$ cat config.mk
export PLATFORM = ihp-sg13g2
export DESIGN_NAME = control_unit
export DESIGN_NICKNAME = d
export VERILOG_FILES = /design/src/rtl/mini_src_pkg.sv /design/src/rtl/control_unit_instr_decoder.sv /design/src/rtl/control_unit.sv
export SDC_FILE = /design/constraint.sdc
export NUM_CORES = 1
export LEC_CHECK = 0
export ABC_AREA = 1
export BUFFER_PORTS_ARGS = -buffer_cell sg13g2_buf_2
export CORE_MARGIN = 17
export CORE_UTILIZATION = 25
export CTS_CLUSTER_DIAMETER = 30
export CTS_CLUSTER_SIZE = 7
export DETAILED_ROUTE_END_ITERATION = 8
export PLACE_DENSITY = 0.62
export RECOVER_POWER = 25
export SYNTH_ARGS = -nofsm -noshare
export SYNTH_HDL_FRONTEND = slang
export SYNTH_SLANG_ARGS = --single-unit
$ cat constraint.sdc
create_clock -name clk -period 1.5 [get_ports clk]
set_clock_uncertainty 0.2 [all_clocks]
set_input_delay 0.15 -clock clk [delete_from_list [all_inputs] [get_ports clk]]
set_output_delay 0.15 -clock clk [all_outputs]
set_load 0.02 [all_outputs]
$ cat src/rtl/mini_src_pkg.sv
// Shared constants for the Mini SRC control unit: opcodes, sequencer states,
// instruction classes and the bundled control-word layout.
package mini_src_pkg;

  localparam logic [4:0] OP_LD   = 5'b00000;
  localparam logic [4:0] OP_LDI  = 5'b00001;
  localparam logic [4:0] OP_ST   = 5'b00010;
  localparam logic [4:0] OP_ADD  = 5'b00011;
  localparam logic [4:0] OP_SUB  = 5'b00100;
  localparam logic [4:0] OP_AND  = 5'b00101;
  localparam logic [4:0] OP_OR   = 5'b00110;
  localparam logic [4:0] OP_ROR  = 5'b00111;
  localparam logic [4:0] OP_ROL  = 5'b01000;
  localparam logic [4:0] OP_SHR  = 5'b01001;
  localparam logic [4:0] OP_SHRA = 5'b01010;
  localparam logic [4:0] OP_SHL  = 5'b01011;
  localparam logic [4:0] OP_ADDI = 5'b01100;
  localparam logic [4:0] OP_ANDI = 5'b01101;
  localparam logic [4:0] OP_ORI  = 5'b01110;
  localparam logic [4:0] OP_DIV  = 5'b01111;
  localparam logic [4:0] OP_MUL  = 5'b10000;
  localparam logic [4:0] OP_NEG  = 5'b10001;
  localparam logic [4:0] OP_NOT  = 5'b10010;
  localparam logic [4:0] OP_BR   = 5'b10011;
  localparam logic [4:0] OP_JR   = 5'b10100;
  localparam logic [4:0] OP_JAL  = 5'b10101;
  localparam logic [4:0] OP_IN   = 5'b10110;
  localparam logic [4:0] OP_OUT  = 5'b10111;
  localparam logic [4:0] OP_MFHI = 5'b11000;
  localparam logic [4:0] OP_MFLO = 5'b11001;
  localparam logic [4:0] OP_NOP  = 5'b11010;
  localparam logic [4:0] OP_HALT = 5'b11011;

  typedef enum logic [3:0] {
    S_RESET, S_T0, S_T1, S_T2, S_T3, S_T4, S_T5, S_T6, S_T7, S_HALT
  } state_t;

  typedef enum logic [3:0] {
    C_ALU3, C_ALUI, C_MULDIV, C_UNARY, C_LD, C_LDI, C_ST, C_BR,
    C_JR, C_JAL, C_IO, C_MFHILO, C_NOP, C_HALT
  } iclass_t;

  typedef struct packed {
    logic gra, grb, grc, rin, rout, baout, r15in;
    logic pcout, pcin, incpc, marin, mdrin, mdrout, irin;
    logic yin, zin, zhiout, zloout, hiin, hiout, loin, loout, cout;
    logic inportout, outportin, conin, read, write;
  } ctrl_t;

  function automatic logic [2:0] t_index(input state_t s);
    logic [2:0] idx;
    idx = 3'd0;
    case (s)
      S_T1:    idx = 3'd1;
      S_T2:    idx = 3'd2;
      S_T3:    idx = 3'd3;
      S_T4:    idx = 3'd4;
      S_T5:    idx = 3'd5;
      S_T6:    idx = 3'd6;
      S_T7:    idx = 3'd7;
      default: idx = 3'd0;
    endcase
    return idx;
  endfunction

endpackage

$ cat src/rtl/control_unit_instr_decoder.sv
// Combinational opcode decode: instruction class and the T-index of the
// final execute step for that class.
module instr_decoder
  import mini_src_pkg::*;
(
  input  logic [4:0] opcode_i,
  output iclass_t    iclass_o,
  output logic [2:0] last_step_o
);

  always_comb begin
    iclass_o    = C_NOP;
    last_step_o = 3'd3;
    unique case (opcode_i)
      OP_ADD, OP_SUB, OP_AND, OP_OR, OP_ROR, OP_ROL, OP_SHR, OP_SHRA, OP_SHL: begin
        iclass_o    = C_ALU3;
        last_step_o = 3'd5;
      end
      OP_ADDI, OP_ANDI, OP_ORI: begin
        iclass_o    = C_ALUI;
        last_step_o = 3'd5;
      end
      OP_MUL, OP_DIV: begin
        iclass_o    = C_MULDIV;
        last_step_o = 3'd6;
      end
      OP_NEG, OP_NOT: begin
        iclass_o    = C_UNARY;
        last_step_o = 3'd4;
      end
      OP_LD: begin
        iclass_o    = C_LD;
        last_step_o = 3'd7;
      end
      OP_LDI: begin
        iclass_o    = C_LDI;
        last_step_o = 3'd5;
      end
      OP_ST: begin
        iclass_o    = C_ST;
        last_step_o = 3'd7;
      end
      OP_BR: begin
        iclass_o    = C_BR;
        last_step_o = 3'd6;
      end
      OP_JR:            iclass_o = C_JR;
      OP_JAL: begin
        iclass_o    = C_JAL;
        last_step_o = 3'd4;
      end
      OP_IN, OP_OUT:    iclass_o = C_IO;
      OP_MFHI, OP_MFLO: iclass_o = C_MFHILO;
      OP_HALT:          iclass_o = C_HALT;
      default:          iclass_o = C_NOP;
    endcase
  end

endmodule

$ cat src/rtl/control_unit.sv
// Hardwired T-step sequencer for Mini SRC: fetch T0-T2, execute T3-T7,
// with RESET and HALT states and Moore control decode.
module control_unit
  import mini_src_pkg::*;
(
  input  logic        clk,
  input  logic        reset,
  input  logic        stop,
  input  logic [31:0] IR,
  input  logic        con_ff,
  output logic        Gra,
  output logic        Grb,
  output logic        Grc,
  output logic        Rin,
  output logic        Rout,
  output logic        BAout,
  output logic        R15in,
  output logic        PCout,
  output logic        PCin,
  output logic        IncPC,
  output logic        MARin,
  output logic        MDRin,
  output logic        MDRout,
  output logic        IRin,
  output logic        Yin,
  output logic        Zin,
  output logic        ZHIout,
  output logic        ZLOout,
  output logic        HIin,
  output logic        HIout,
  output logic        LOin,
  output logic        LOout,
  output logic        Cout,
  output logic        InPortout,
  output logic        OutPortin,
  output logic        CONin,
  output logic        Read,
  output logic        Write,
  output logic [4:0]  alu_op,
  output logic        run,
  output logic        clr
);

  state_t     state_q, state_d;
  iclass_t    iclass;
  logic [2:0] last_step;
  logic [2:0] step;
  logic [4:0] opcode;
  logic       at_last;
  state_t     end_state;
  ctrl_t      ctl;
  logic [4:0] alu_op_c;

  // Register fields are routed to the datapath directly; only the opcode is decoded here.
  logic unused_ir_fields;
  assign unused_ir_fields = ^IR[26:0];

  assign opcode = IR[31:27];
  assign step   = t_index(state_q);

  instr_decoder u_dec (
    .opcode_i    (opcode),
    .iclass_o    (iclass),
    .last_step_o (last_step)
  );

  assign at_last   = (step == last_step);
  assign end_state = (iclass == C_HALT || stop) ? S_HALT : S_T0;

  always_ff @(posedge clk) begin
    if (reset) state_q <= S_RESET;
    else       state_q <= state_d;
  end

  always_comb begin
    state_d = state_q;
    unique case (state_q)
      S_RESET: state_d = S_T0;
      S_T0:    state_d = S_T1;
      S_T1:    state_d = S_T2;
      S_T2:    state_d = S_T3;
      S_T3:    state_d = at_last ? end_state : S_T4;
      S_T4:    state_d = at_last ? end_state : S_T5;
      S_T5:    state_d = at_last ? end_state : S_T6;
      S_T6:    state_d = at_last ? end_state : S_T7;
      S_T7:    state_d = end_state;
      S_HALT:  state_d = S_HALT;
      default: state_d = S_RESET;
    endcase
  end

  always_comb begin
    ctl      = '0;
    alu_op_c = '0;
    unique case (state_q)
      S_T0: begin
        ctl.pcout = 1'b1; ctl.marin = 1'b1; ctl.incpc = 1'b1; ctl.zin = 1'b1;
      end
      S_T1: begin
        ctl.zloout = 1'b1; ctl.pcin = 1'b1; ctl.read = 1'b1; ctl.mdrin = 1'b1;
      end
      S_T2: begin
        ctl.mdrout = 1'b1; ctl.irin = 1'b1;
      end
      S_T3, S_T4, S_T5, S_T6, S_T7: begin
        unique case (iclass)
          C_ALU3, C_ALUI: begin
            case (step)
              3'd3: begin ctl.grb = 1'b1; ctl.rout = 1'b1; ctl.yin = 1'b1; end
              3'd4: begin
                if (iclass == C_ALU3) begin
                  ctl.grc  = 1'b1;
                  ctl.rout = 1'b1;
                end else begin
                  ctl.cout = 1'b1;
                end
                ctl.zin  = 1'b1;
                alu_op_c = opcode;
              end
              3'd5: begin ctl.zloout = 1'b1; ctl.gra = 1'b1; ctl.rin = 1'b1; end
              default: ;
            endcase
          end
          C_MULDIV: begin
            case (step)
              3'd3: begin ctl.gra = 1'b1; ctl.rout = 1'b1; ctl.yin = 1'b1; end
              3'd4: begin
                ctl.grb = 1'b1; ctl.rout = 1'b1; ctl.zin = 1'b1;
                alu_op_c = opcode;
              end
              3'd5: begin ctl.zloout = 1'b1; ctl.loin = 1'b1; end
              3'd6: begin ctl.zhiout = 1'b1; ctl.hiin = 1'b1; end
              default: ;
            endcase
          end
          C_UNARY: begin
            case (step)
              3'd3: begin
                ctl.grb = 1'b1; ctl.rout = 1'b1; ctl.zin = 1'b1;
                alu_op_c = opcode;
              end
              3'd4: begin ctl.zloout = 1'b1; ctl.gra = 1'b1; ctl.rin = 1'b1; end
              default: ;
            endcase
          end
          // ld, ldi and st share the base+offset address computation in T3-T4.
          C_LD, C_LDI, C_ST: begin
            case (step)
              3'd3: begin ctl.grb = 1'b1; ctl.baout = 1'b1; ctl.yin = 1'b1; end
              3'd4: begin
                ctl.cout = 1'b1; ctl.zin = 1'b1;
                alu_op_c = OP_ADD;
              end
              3'd5: begin
                ctl.zloout = 1'b1;
                if (iclass == C_LDI) begin
                  ctl.gra = 1'b1;
                  ctl.rin = 1'b1;
                end else begin
                  ctl.marin = 1'b1;
                end
              end
              3'd6: begin
                if (iclass == C_ST) begin
                  ctl.gra = 1'b1; ctl.rout = 1'b1; ctl.mdrin = 1'b1;
                end else begin
                  ctl.read = 1'b1; ctl.mdrin = 1'b1;
                end
              end
              3'd7: begin
                if (iclass == C_ST) begin
                  ctl.write = 1'b1;
                end else begin
                  ctl.mdrout = 1'b1; ctl.gra = 1'b1; ctl.rin = 1'b1;
                end
              end
              default: ;
            endcase
          end
          C_BR: begin
            case (step)
              3'd3: begin ctl.gra = 1'b1; ctl.rout = 1'b1; ctl.conin = 1'b1; end
              3'd4: begin ctl.pcout = 1'b1; ctl.yin = 1'b1; end
              3'd5: begin
                ctl.cout = 1'b1; ctl.zin = 1'b1;
                alu_op_c = OP_ADD;
              end
              3'd6: begin ctl.zloout = 1'b1; ctl.pcin = con_ff; end
              default: ;
            endcase
          end
          C_JR: begin
            if (step == 3'd3) begin
              ctl.gra = 1'b1; ctl.rout = 1'b1; ctl.pcin = 1'b1;
            end
          end
          C_JAL: begin
            case (step)
              3'd3: begin ctl.pcout = 1'b1; ctl.r15in = 1'b1; end
              3'd4: begin ctl.gra = 1'b1; ctl.rout = 1'b1; ctl.pcin = 1'b1; end
              default: ;
            endcase
          end
          // in/out and mfhi/mflo differ only in opcode bit 0.
          C_IO: begin
            if (step == 3'd3) begin
              ctl.gra = 1'b1;
              if (opcode[0]) begin
                ctl.rout = 1'b1; ctl.outportin = 1'b1;
              end else begin
                ctl.inportout = 1'b1; ctl.rin = 1'b1;
              end
            end
          end
          C_MFHILO: begin
            if (step == 3'd3) begin
              ctl.gra = 1'b1; ctl.rin = 1'b1;
              if (opcode[0]) ctl.loout = 1'b1;
              else           ctl.hiout = 1'b1;
            end
          end
          default: ;
        endcase
      end
      default: ;
    endcase
  end

  assign Gra       = ctl.gra;
  assign Grb       = ctl.grb;
  assign Grc       = ctl.grc;
  assign Rin       = ctl.rin;
  assign Rout      = ctl.rout;
  assign BAout     = ctl.baout;
  assign R15in     = ctl.r15in;
  assign PCout     = ctl.pcout;
  assign PCin      = ctl.pcin;
  assign IncPC     = ctl.incpc;
  assign MARin     = ctl.marin;
  assign MDRin     = ctl.mdrin;
  assign MDRout    = ctl.mdrout;
  assign IRin      = ctl.irin;
  assign Yin       = ctl.yin;
  assign Zin       = ctl.zin;
  assign ZHIout    = ctl.zhiout;
  assign ZLOout    = ctl.zloout;
  assign HIin      = ctl.hiin;
  assign HIout     = ctl.hiout;
  assign LOin      = ctl.loin;
  assign LOout     = ctl.loout;
  assign Cout      = ctl.cout;
  assign InPortout = ctl.inportout;
  assign OutPortin = ctl.outportin;
  assign CONin     = ctl.conin;
  assign Read      = ctl.read;
  assign Write     = ctl.write;
  assign alu_op    = alu_op_c;
  assign run       = (state_q != S_RESET) && (state_q != S_HALT);
  assign clr       = (state_q == S_RESET);

endmodule
-- After elaboration in Yosys (flattened, before gate mapping)
Cells that the tools add are included.
- equality and inequality tests: 54
- multiplexer cells: 79
- reduce and logical (&&, ||, !) cells: 26
- operator list (operator ; number):
    $eq A5 B5 Y1 const B ; 11
    $pmux W4 S13 ; 1
    $eq A5 B4 Y1 const B ; 8
    $pmux W4 S10 ; 1
    $mux W1 ; 36
    $eq A4 B3 Y1 const B ; 8
    $eq A4 B4 Y1 const B ; 7
    $pmux W1 S2 ; 13
    $pmux W3 S7 ; 1
    $eq A5 B3 Y1 const B ; 4
    $mux W4 ; 5
    $pmux W5 S4 ; 1
    $reduce_or A3 Y1 ; 6
    $eq A4 B2 Y1 const B ; 4
    $reduce_or A2 Y1 ; 8
    $mux W5 ; 3
    $pmux W1 S3 ; 5
    $reduce_or A13 Y1 ; 1
    $eq A3 B3 Y1 const B ; 4
    $mux W2 ; 6
    $pmux W3 S4 ; 1
    $reduce_or A6 Y1 ; 2
    $eq A5 B2 Y1 const B ; 2
    $reduce_or A5 Y1 ; 2
    17 further kinds ; 19
- register bits: 4
- input port bits: 36
- output and inout port bits: 35
- word-level logic and storage cells: 160

-- Depth between registers and ports, before layout
Gate-level depths: netlist of the first run.
- depth after elaboration: 8
- depth in mapped cells: 14
- gate-level depth less buffers: 14

-- Hierarchy
From an unflattened synthesis of the first run, not the netlist that was laid out.
- cells, all modules: 205
- area, all modules: 1952.1 um^2
- by module, submodules not included (module ; instances ; cells an instance ; area each (um^2) ; sequential area each (um^2)):
    control_unit ; 1 ; 159 ; 1509.5 ; 196.0
    instr_decoder ; 1 ; 46 ; 442.7 ; 0.0

-- Least setup slack after synthesis of the first run
No wires, ideal clock.
- path kind: register to output
- from: reg state_q[1]
- to: out Gra
- arrival: 1.206 ns
- required time: 1.150 ns
- path slack: -0.056 ns
- stages on the path, launching flop included: 9
- buffers on the path: 0
- path through: dfrbpq_1 nand2_1 nor3_1 nor3_1 inv_1 nand2_1 nand2_2 nand2_2 o21ai_1
- word-level cells in the longest chain between the ends: 6
- elaborated cells on any way between the ends: 20
- those cells by class: eq/ne: 12; mux: 7; reduce/logical: 1
- RTL lines (what ; RTL line ; text):
    start, declared ; control_unit.sv:44 ; state_t state_q, state_d;
    start signal, assigned ; control_unit.sv:72 ; else state_q <= state_d;
    $eq A4 B4 Y1 (tied with other cells) ; mini_src_pkg.sv:53, control_unit.sv:95 ;
    $pmux W3 S7 ; mini_src_pkg.sv:53 ; case (s)
    $eq A3 B3 Y1 (tied with other cells) ; control_unit.sv:148 ; case (step)
    $pmux W1 S3 (tied with other cells) ; control_unit.sv:148 ;
    $pmux W1 S4 ; control_unit.sv:106 ; unique case (iclass)
    $mux W7 (*) ; control_unit.sv:95 ; unique case (state_q)
    end, declared ; control_unit.sv:11 ; output logic Gra,
Every way passes the cells marked *; elsewhere a longest branch is shown, timed or not.

-- Final worst setup path of the first run
- from: reg state_q[0]
- to: out Gra
The elaborated chain is that of the path after synthesis.

==> results of run 1 <==
## power by group
group,switching (mW),internal (mW),total [mW]
sequential,0.00607,0.154,0.161
clock,0.0263,0.0725,0.0989
combinational,0.140,0.0912,0.231
## per-stage QoR
stage | total power, mW | cells | worst slack, ns
final | 0.491 | 292 | -0.0845
after global routing | 0.523 | 292 | -0.160
after CTS | 0.490 | 293 | -0.0891
after detailed placement | 0.372 | 270 | -0.0609
after global placement | 0.369 | 270 | -0.0487
after floorplan | 0.284 | 181 | 0.0196
## cells in the mapped netlist (all sizes together)
cell	number
a21oi	10
a22oi	1
and2	2
and3	1
buf	2
dfrbpq	4
inv	32
nand2	35
nand2b	4
nand3	7
nand3b	3
nand4	1
nor2	38
nor2b	4
nor3	14
nor4	5
o21ai	13
tiehi	1
xnor2	1
## routing by layer
metal | routed length, um | vias to the layer above | GRT usage (%)
Metal1 | - | 802 | -
Metal2 | 3140 | 606 | 15.1
Metal3 | 2290 | 36 | 8.16
Metal4 | 184 | 0 | 0
Metal5 | 0 | - | 0
## timing repair
action                                  4_1_cts  5_1_grt
resized for setup                            15       12
hold endpoints to repair                      1        0
pin swaps                                     8       11
hold buffers                                  1        0
setup buffers                                19        9
endpoints found under the setup margin       14       31
## worst paths after layout
path               from         end  slack (ns)  cells past startpoint
max          state_q[0]         Gra       -0.08                     11
min                stop  state_q[3]        0.18                      7
max reg2reg  state_q[0]  state_q[0]        0.03                     12
min reg2reg  state_q[2]  state_q[3]        0.30                      4
## final cells by class
| class | count | area share [%] |
|---|---|---|
| multi-input combinational | 139 | 49.4 |
| inverter | 32 | 7.28 |
| timing repair buffer | 110 | 33.3 |
| sequential | 4 | 7.35 |
| clock buffer | 3 | 1.59 |
| tie | 4 | 1.06 |
## critical path, stage by stage, from the launching register on
cell and delay, ns:
dfrbpq_1 0.21, buf_2 0.13, nor3_2 0.13, nor2_2 0.06, nand2b_1 0.05, inv_1 0.04
nand2_2 0.03, nand2_2 0.05, nor2_2 0.08, nand2_2 0.07, o21ai_1 0.11, buf_2 0.13
## kinds of logic after synthesis
| kind of cell | share of synthesized area (%) |
|---|---|
| flops | 11.5 |
| simple gates | 61.0 |
| other cells | 0.425 |
| compound gates | 12.8 |
| xor+xnor | 0.849 |
| buf+inv | 13.4 |
==> run summary, run 1 <==
Max FO, Critical Path: 5
Yosys top cell by area: nor2_1
Placed instance area: 2450 sq um
Crit end category: output pin
Hold Slack: 0.175 ns
H-tree depth: 1
Slew headroom: 91.2%
Die area: 13600 sq um
Top reg by flops: state_q
Max Fclk: 0.631 GHz
Footprint of the multi-input gates: 1360 sq um
Routed Antenna Nets: 0
Critical Path RT: 1.15 ns
DIE HEIGHT: 117 um
Initial antenna violation count: 0
Vias per inst: 4.95
Placer Congestion: 0.479
Drt pass-1 iters: 4
Min cycle time layout: 1.58 ns
Commonest cells after routing, fill and taps aside: 59 x buf_1, 49 x buf_2, 28 x nor2_1
Critical Path AT: 1.23 ns
Slew @ Worst Pin: 0.222 ns
Sum Neg Setup Slack: -0.383 ns
Synth top area cells: nor2_1 14%, dfrbpq_1 11%, nand2_1 9.8%
Largest net degree at the start of global routing: 7
IO Count: 71
CTS Sinks: 4
DR iter-0 viols: 87
Failing checks: setup timing
N_taps: 0
CTS buffer count: 3
Hold Vio Cnt, Final: 0
Core Rows: 21
Final Net Count: 330
Die Span X: 117 um
DP HPWL: 4620 um
Library cells used by synthesis: 27
Drt wl/cell: 19.2 um
DRC viols: 0
Nature of the critical path startpoint: flip-flop
RSZ-0062 raised after global routing: true
Share of cells above drive strength 1: 35.6%
Initial Util: 26.2%
Share of the synthesized area in the top cell type: 13.6%
Register Area: 201 sq um
Layout area overhead: 60.4%
Number of setup violations in the final report: 12
Warnings from Yosys: 1
Core Util, Final: 42.1%
Vias in the first global route: 1473
Lkg Pwr: 247 nW
Fin crit share: 106%
Power Density: 179 nW/um^2
TritonCTS clock tree: done
Clock Latency Late Sink: 0.15 ns
Clk pin slew, worst setup/hold paths: 0.03 ns
Final setup margin: -0.0845 ns
Tot GR Track Use: 5.58%
Synthesized area per cell: 9.60 sq um
Synth Instances: 178
Clock Root Buffer: buf_4
Critical path type: reg -> out
Top Registers: state_q: 4 flops
Core area: 6520 sq um
Sequential area share after synthesis: 11.5%
Post-Route WL: 5610 um
Most common cell after layout, fill and taps aside: buf_1
Max-fanout violation count: 0
Status: finished with violations
Vias: 1444
Worst VDD drop: 0.921 mV
Fillers: 455
Max Cap Violations: 0
Final Cell Area: 2740 sq um
First-pass GRT wire length: 8940 um
Diode count: 0
Max-slew violations: 0
Synthesis-stage register bit count: 4
PortBufs: 43
Worst Hold Class: in -> reg
Remaining global-route overflow: 0
Max reg flops: 4
CTS max path bufs: 2
Mapped Area: 1710 sq um
Note: power is estimated with default switching activity, not from simulation.
==> run 2: changes to the inputs <==
--- a/config.mk
+++ b/config.mk
@@ -6,13 +6,13 @@
 export NUM_CORES = 1
 export LEC_CHECK = 0
 export ABC_AREA = 1
-export BUFFER_PORTS_ARGS = -buffer_cell sg13g2_buf_2
 export CORE_MARGIN = 17
 export CORE_UTILIZATION = 25
 export CTS_CLUSTER_DIAMETER = 30
 export CTS_CLUSTER_SIZE = 7
 export DETAILED_ROUTE_END_ITERATION = 8
-export PLACE_DENSITY = 0.62
+export DONT_BUFFER_PORTS = 1
+export PLACE_DENSITY = 0.49
 export RECOVER_POWER = 25
 export SYNTH_ARGS = -nofsm -noshare
 export SYNTH_HDL_FRONTEND = slang
==> run summary, run 2 (synthesized netlist as in run 1, its figures left out) <==
Status: finished with violations (unchanged)
Failing checks: setup timing (unchanged)
Clock Latency Late Sink: 0.15 ns (about the same)
Switch Pwr: 0.163 mW (was 0.172 mW)
Final Net Count: 287 (was 330)
Hold Slack: 0.109 ns (was 0.175 ns)
Die Span X: 117 um (unchanged)
Internal power: 0.305 mW (was 0.318 mW)
Setup slack at placement: 0.00109 ns (was -0.0609 ns)
Drt wl/cell: 21.5 um (was 19.2 um)
Worst Hold Class: in -> reg (unchanged)
Critical Path AT: 1.25 ns (was 1.23 ns)
Vias per inst: 5.45 (was 4.95)
Initial Util: 26.2% (unchanged)
Core Rows: 21 (unchanged)
IO Count: 71 (unchanged)
CTS max path bufs: 2 (unchanged)
Max FO, Critical Path: 6 (was 5)
Vias: 1358 (was 1444)
Fin crit share: 107% (was 106%)
Non-Filler Instances: 249 (was 292)
DR iter-0 viols: 75 (was 87)
TritonCTS clock tree: done (unchanged)
Routed wl Metal3: 2340 um (was 2290 um)
Final setup margin: -0.102 ns (was -0.0845 ns)
Layout area overhead: 44.4% (was 60.4%)
Placed Cells: 231 (was 270)
Flop pwr share: 34.3% (was 32.7%)
Max reg flops: 4 (unchanged)
Most common cell after layout, fill and taps aside: buf_1 (unchanged)
Critical path type: reg -> out (unchanged)
Sw Share: 34.9% (was 35.1%)
Metal2 WL: 2880 um (was 3140 um)
Lkg Pwr: 258 nW (was 247 nW)
Max-slew violations: 0 (unchanged)
Nature of the critical path startpoint: flip-flop (unchanged)
Max Cap Violations: 0 (unchanged)
Clk pin slew, worst setup/hold paths: 0.03 ns (about the same)
DRC viols: 0 (unchanged)
Max-fanout violation count: 0 (unchanged)
Core Util, Final: 37.9% (was 42.1%)
Top Registers: state_q: 4 flops (unchanged)
Core area: 6520 sq um (unchanged)
Min cycle time layout: 1.60 ns (was 1.58 ns)
FF-to-FF path depth: 15 (was 12)
N_taps: 0 (unchanged)
WL Metal4: 132 um (was 184 um)
Slew @ Worst Pin: 0.285 ns (was 0.222 ns)
Hold path cells: 6 (was 7)
Combinational share of power: 44.1% (was 47.1%)
Clock Root Buffer: buf_4 (unchanged)
Initial antenna violation count: 0 (unchanged)
Post-Route WL: 5350 um (was 5610 um)
DIE HEIGHT: 117 um (unchanged)
Die area: 13600 sq um (unchanged)
Power Density: 190 nW/um^2 (was 179 nW/um^2)
Slew headroom: 88.6% (was 91.2%)
CTS Sinks: 4 (unchanged)
Top reg by flops: state_q (unchanged)
Number of setup violations in the final report: 10 (was 12)
Share of cells above drive strength 1: 32.1% (was 35.6%)
Worst VDD drop: 2.43 mV (was 0.921 mV)
Sum Neg Setup Slack: -0.349 ns (was -0.383 ns)
Hold Vio Cnt, Final: 0 (unchanged)
Drt pass-1 iters: 4 (unchanged)
Critical Path RT: 1.15 ns (about the same)
DP HPWL: 4500 um (was 4620 um)
Largest net degree at the start of global routing: 8 (was 7)
Vias in the first global route: 1386 (was 1473)
Commonest cells after routing, fill and taps aside: 46 x buf_1, 24 x inv_1, 23 x nor2_1 (was 59 x buf_1, 49 x buf_2, 28 x nor2_1)
RSZ-0062 raised after global routing: true (unchanged)
Max Fclk: 0.624 GHz (was 0.631 GHz)
First-pass GRT wire length: 8370 um (was 8940 um)
Crit end category: output pin (unchanged)
PortBufs: 0 (was 43)
Diode count: 0 (unchanged)
Routed Antenna Nets: 0 (unchanged)
Clock share of power: 21.6% (was 20.2%)
H-tree depth: 1 (unchanged)
Tot GR Track Use: 5.26% (was 5.58%)
Placer Congestion: 0.475 (was 0.479)
Remaining global-route overflow: 0 (unchanged)
CTS buffer count: 3 (unchanged)
==> run 2: changes by cell type in the layout (fill, tap and decap cells not counted), moves of 4 or more <==
cell     previous run  this run
buf_8               1         5
nor2_2             10        15
buf_1              59        46
buf_2              49        15
nor2_1             28        23
nand2_2            19        15
nand2_1            16        20
==> run 2: worst paths after layout <==
check             slack, ns          to        from
hold / removal         0.11  state_q[3]        stop
setup / recovery      -0.10         Gra  state_q[3]
hold reg to reg        0.27  state_q[0]  state_q[0]
setup reg to reg      -0.04  state_q[2]  state_q[3]
==> run 2: layout make-up <==
class,instances,area (sq um)
Tie cell,4,29.0
Fill cell,471,4050
Timing Repair Buffer,67,604
Sequential cell,4,201
Multi-Input combinational cell,139,1380
Inverter,32,210
Clock buffer,3,43.5
==> run 2: critical path, stage by stage, from the launching register on <==
cell and delay [ns]:
dfrbpq_2 0.21, inv_8 0.03, nand2_2 0.10, nor2_2 0.09, inv_2 0.04, nand2_2 0.04, nand2b_1 0.09, inv_1 0.04
nand2_2 0.03, nand2_2 0.05, nor2_2 0.08, nand2_2 0.07, o21ai_1 0.11, buf_2 0.13
==> run 2: stage by stage <==
step	area (sq um)	power, mW
floorplan	1740	0.284
global placement	2100	0.341
detailed placement	2100	0.341
CTS	2330	0.458
global route	2470	0.497
finish	2470	0.468
==> run 2: power by group through the flow <==
stage	clock network (mW)	registers [mW]	logic [mW]
6_report	0.101	0.161	0.207
3_5_place_dp	0	0.161	0.180
5_1_grt	0.108	0.162	0.228
3_3_place_gp	0	0.160	0.180
2_1_floorplan	0	0.160	0.125
4_1_cts	0.101	0.161	0.196
==> run 2: metal layers <==
metal / up-vias / share of wire (%) / global-route usage [%]
Metal1: 709 / - / -
Metal2: 624 / 54 / 13.5
Metal3: 25 / 44 / 8.21
Metal4: 0 / 2.5 / 0
Metal5: - / 0 / 0
==> run 2: what timing repair did <==
action,CTS,global route
endpoints found under the hold margin,4,0
cloned,0,0
hold buffers,1,0
endpoints found under the setup margin,15,28
pin swaps,8,12
gates resized for setup,18,25
setup buffers,14,7
==> run 3: changes to the inputs <==
--- a/config.mk
+++ b/config.mk
@@ -6,13 +6,13 @@
 export NUM_CORES = 1
 export LEC_CHECK = 0
 export ABC_AREA = 1
-export CORE_MARGIN = 17
-export CORE_UTILIZATION = 25
+export CORE_AREA = 17 17 80 83
 export CTS_CLUSTER_DIAMETER = 30
 export CTS_CLUSTER_SIZE = 7
 export DETAILED_ROUTE_END_ITERATION = 8
+export DIE_AREA = 0 0 97 100
 export DONT_BUFFER_PORTS = 1
-export PLACE_DENSITY = 0.49
+export PLACE_DENSITY = 0.71
 export RECOVER_POWER = 25
 export SYNTH_ARGS = -nofsm -noshare
 export SYNTH_HDL_FRONTEND = slang
==> constraint.sdc (replaced) <==
create_clock -name clk -period 1.3 [get_ports clk]
set_clock_uncertainty 0.2 [all_clocks]
set_input_delay 0.13 -clock clk [delete_from_list [all_inputs] [get_ports clk]]
set_output_delay 0.13 -clock clk [all_outputs]
set_load 0.02 [all_outputs]
==> run summary, run 3 (synthesized netlist as in run 1, its figures left out) <==
Status: finished with violations (unchanged)
Failing checks: setup timing (unchanged)
Core Rows: 16 (was 21)
Max reg flops: 4 (unchanged)
R2r endpoint: state_q[0] (was state_q[2])
Worst R2R Setup Slack: -0.29 ns (was -0.04 ns)
Max-fanout violation count: 0 (unchanged)
Share of cells above drive strength 1: 39.4% (was 32.1%)
Max Fclk: 0.618 GHz
Worst VDD drop: 2.66 mV (was 2.43 mV)
Nature of the critical path startpoint: flip-flop (unchanged)
Routed Antenna Nets: 0 (unchanged)
Commonest cells after routing, fill and taps aside: 67 x buf_1, 27 x buf_2, 22 x inv_1 (was 46 x buf_1, 24 x inv_1, 23 x nor2_1)
First-pass GRT wire length: 9540 um (was 8370 um)
Top Registers: state_q: 4 flops (unchanged)
Slew @ Worst Pin: 0.280 ns (was 0.285 ns)
Diode count: 0 (unchanged)
Top reg by flops: state_q (unchanged)
IO Count: 71 (unchanged)
Clock Latency Late Sink: 0.13 ns (was 0.15 ns)
PortBufs: 0 (unchanged)
Number of setup violations in the final report: 29 (was 10)
Initial antenna violation count: 0 (unchanged)
Min cycle time layout: 1.62 ns
CTS buffer count: 3 (unchanged)
Placed instance area: 2450 sq um (was 2100 sq um)
DP HPWL: 4860 um (was 4500 um)
Vias in the first global route: 1528 (was 1386)
Drt pass-1 iters: 4 (unchanged)
CTS max path bufs: 2 (unchanged)
Power Density: 180 nW/um^2 (was 190 nW/um^2)
Hold Vio Cnt, Final: 0 (unchanged)
Vias: 1733 (was 1358)
Final setup margin: -0.318 ns (was -0.102 ns)
Die area: 9700 sq um (was 13600 sq um)
Largest net degree at the start of global routing: 8 (unchanged)
Hold path endpoint: state_q[3] (unchanged)
HP Start: stop (unchanged)
Initial Util: 45.3% (was 26.2%)
Setup slack at placement: -0.185 ns (was 0.00109 ns)
Critical Path RT: 0.97 ns (was 1.15 ns)
Max Cap Violations: 0 (unchanged)
Clock Root Buffer: buf_2 (was buf_4)
Clk pin slew, worst setup/hold paths: 0.03 ns (about the same)
H-tree depth: 1 (unchanged)
Hold path cells: 6 (unchanged)
Fin crit share: 124%
Worst Hold Class: in -> reg (unchanged)
Layout area overhead: 74.5% (was 44.4%)
Final Net Count: 327 (was 287)
Max FO, Critical Path: 5 (was 6)
Post-Route WL: 6770 um (was 5350 um)
DRC viols: 0 (unchanged)
Slew headroom: 88.8% (was 88.6%)
Hold Slack: 0.138 ns (was 0.109 ns)
Critical path type: reg -> out (unchanged)
Sum Neg Setup Slack: -4.99 ns (was -0.349 ns)
DIE HEIGHT: 100 um (was 117 um)
FF-to-FF path depth: 12 (was 15)
Pwr Total: 0.538 mW (was 0.468 mW)
DR iter-0 viols: 196 (was 75)
Placer Congestion: 0.512 (was 0.475)
Final Cell Area: 2980 sq um (was 2470 sq um)
Most common cell after layout, fill and taps aside: buf_1 (unchanged)
TritonCTS clock tree: done (unchanged)
Tot GR Track Use: 8.89% (was 5.26%)
Vias per inst: 6.00 (was 5.45)
Core area: 3770 sq um (was 6520 sq um)
Crit end category: output pin (unchanged)
Max-slew violations: 0 (unchanged)
Remaining global-route overflow: 0 (unchanged)
Critical Path AT: 1.29 ns (was 1.25 ns)
Die Span X: 97 um (was 117 um)
Worst reg2reg path startpoint: state_q[3] (unchanged)
Drt wl/cell: 23.4 um (was 21.5 um)
Lkg Pwr: 82.1 nW (was 258 nW)
N_taps: 0 (unchanged)
CTS Sinks: 4 (unchanged)
RSZ-0062 raised after global routing: true (unchanged)
==> run 3: cell types whose count changed in the layout (fill, tap and decap cells not counted), sizes merged <==
cell	change
buf	+40
==> run 3: area by class of cell <==
type	instances	area (sq um)
tie cells	4	29.0
multi-input cells	139	1420
repair buffers	107	1070
clock buffers	3	27.2
flip-flops and latches	4	203
fillers	154	791
inverters	32	232
==> run 3: what timing repair did <==
item	CTS	global route
gates resized for setup	35	38
cloned	0	0
setup buffers	7	15
hold endpoints to repair	4	0
setup endpoints to repair	32	36
pin swaps	11	16
hold buffers	1	0
==> run 3: routing by layer <==
metal / share of wire, % / routed length (um) / track usage (%) / vias up
Metal3: 38 / 2550 / 12.1 / 156
Metal1: - / - / - / 790
Metal4: 13 / 866 / 1.49 / 0
Metal2: 50 / 3350 / 24.1 / 787
Metal5: 0 / 0 / 0 / -
==> run 3: report_power, final <==
group          internal [mW]  switching, mW  total [mW]
sequential             0.179        0.00919       0.188
combinational          0.109          0.169       0.278
clock                 0.0449         0.0268      0.0717
total                  0.333          0.205       0.538
==> run 3: how the worst max path moves through the flow <==
| stage | endpoint | cells after the start | slack, ns | from |
|---|---|---|---|---|
| after floorplan | Gra | 11 | -0.14 | state_q[3] |
| after CTS | Gra | 13 | -0.23 | state_q[3] |
| final | Gra | 12 | -0.32 | state_q[3] |
| after global routing | Gra | 12 | -0.36 | state_q[3] |
| after detailed placement | Rout | 9 | -0.19 | state_q[3] |
| after global placement | Gra | 12 | -0.12 | IR[30] |
==> run 3: metrics by stage <==
step,utilization (%),cells
after floorplan,-,181
after global placement,65.0,271
after detailed placement,65.0,271
after CTS,71.5,280
after global routing,79.0,289
final,79.0,289
==> run 3: worst max-delay path, cell delays in order (launching register included) <==
cell	delay (ns)
dfrbpq_2	0.21
inv_8	0.03
nand2_2	0.11
nor3_2	0.16
nor2_2	0.10
nand2b_2	0.06
inv_2	0.03
nand2_2	0.03
nand2_2	0.05
nor2_2	0.07
nand2_2	0.07
o21ai_1	0.11
buf_2	0.13
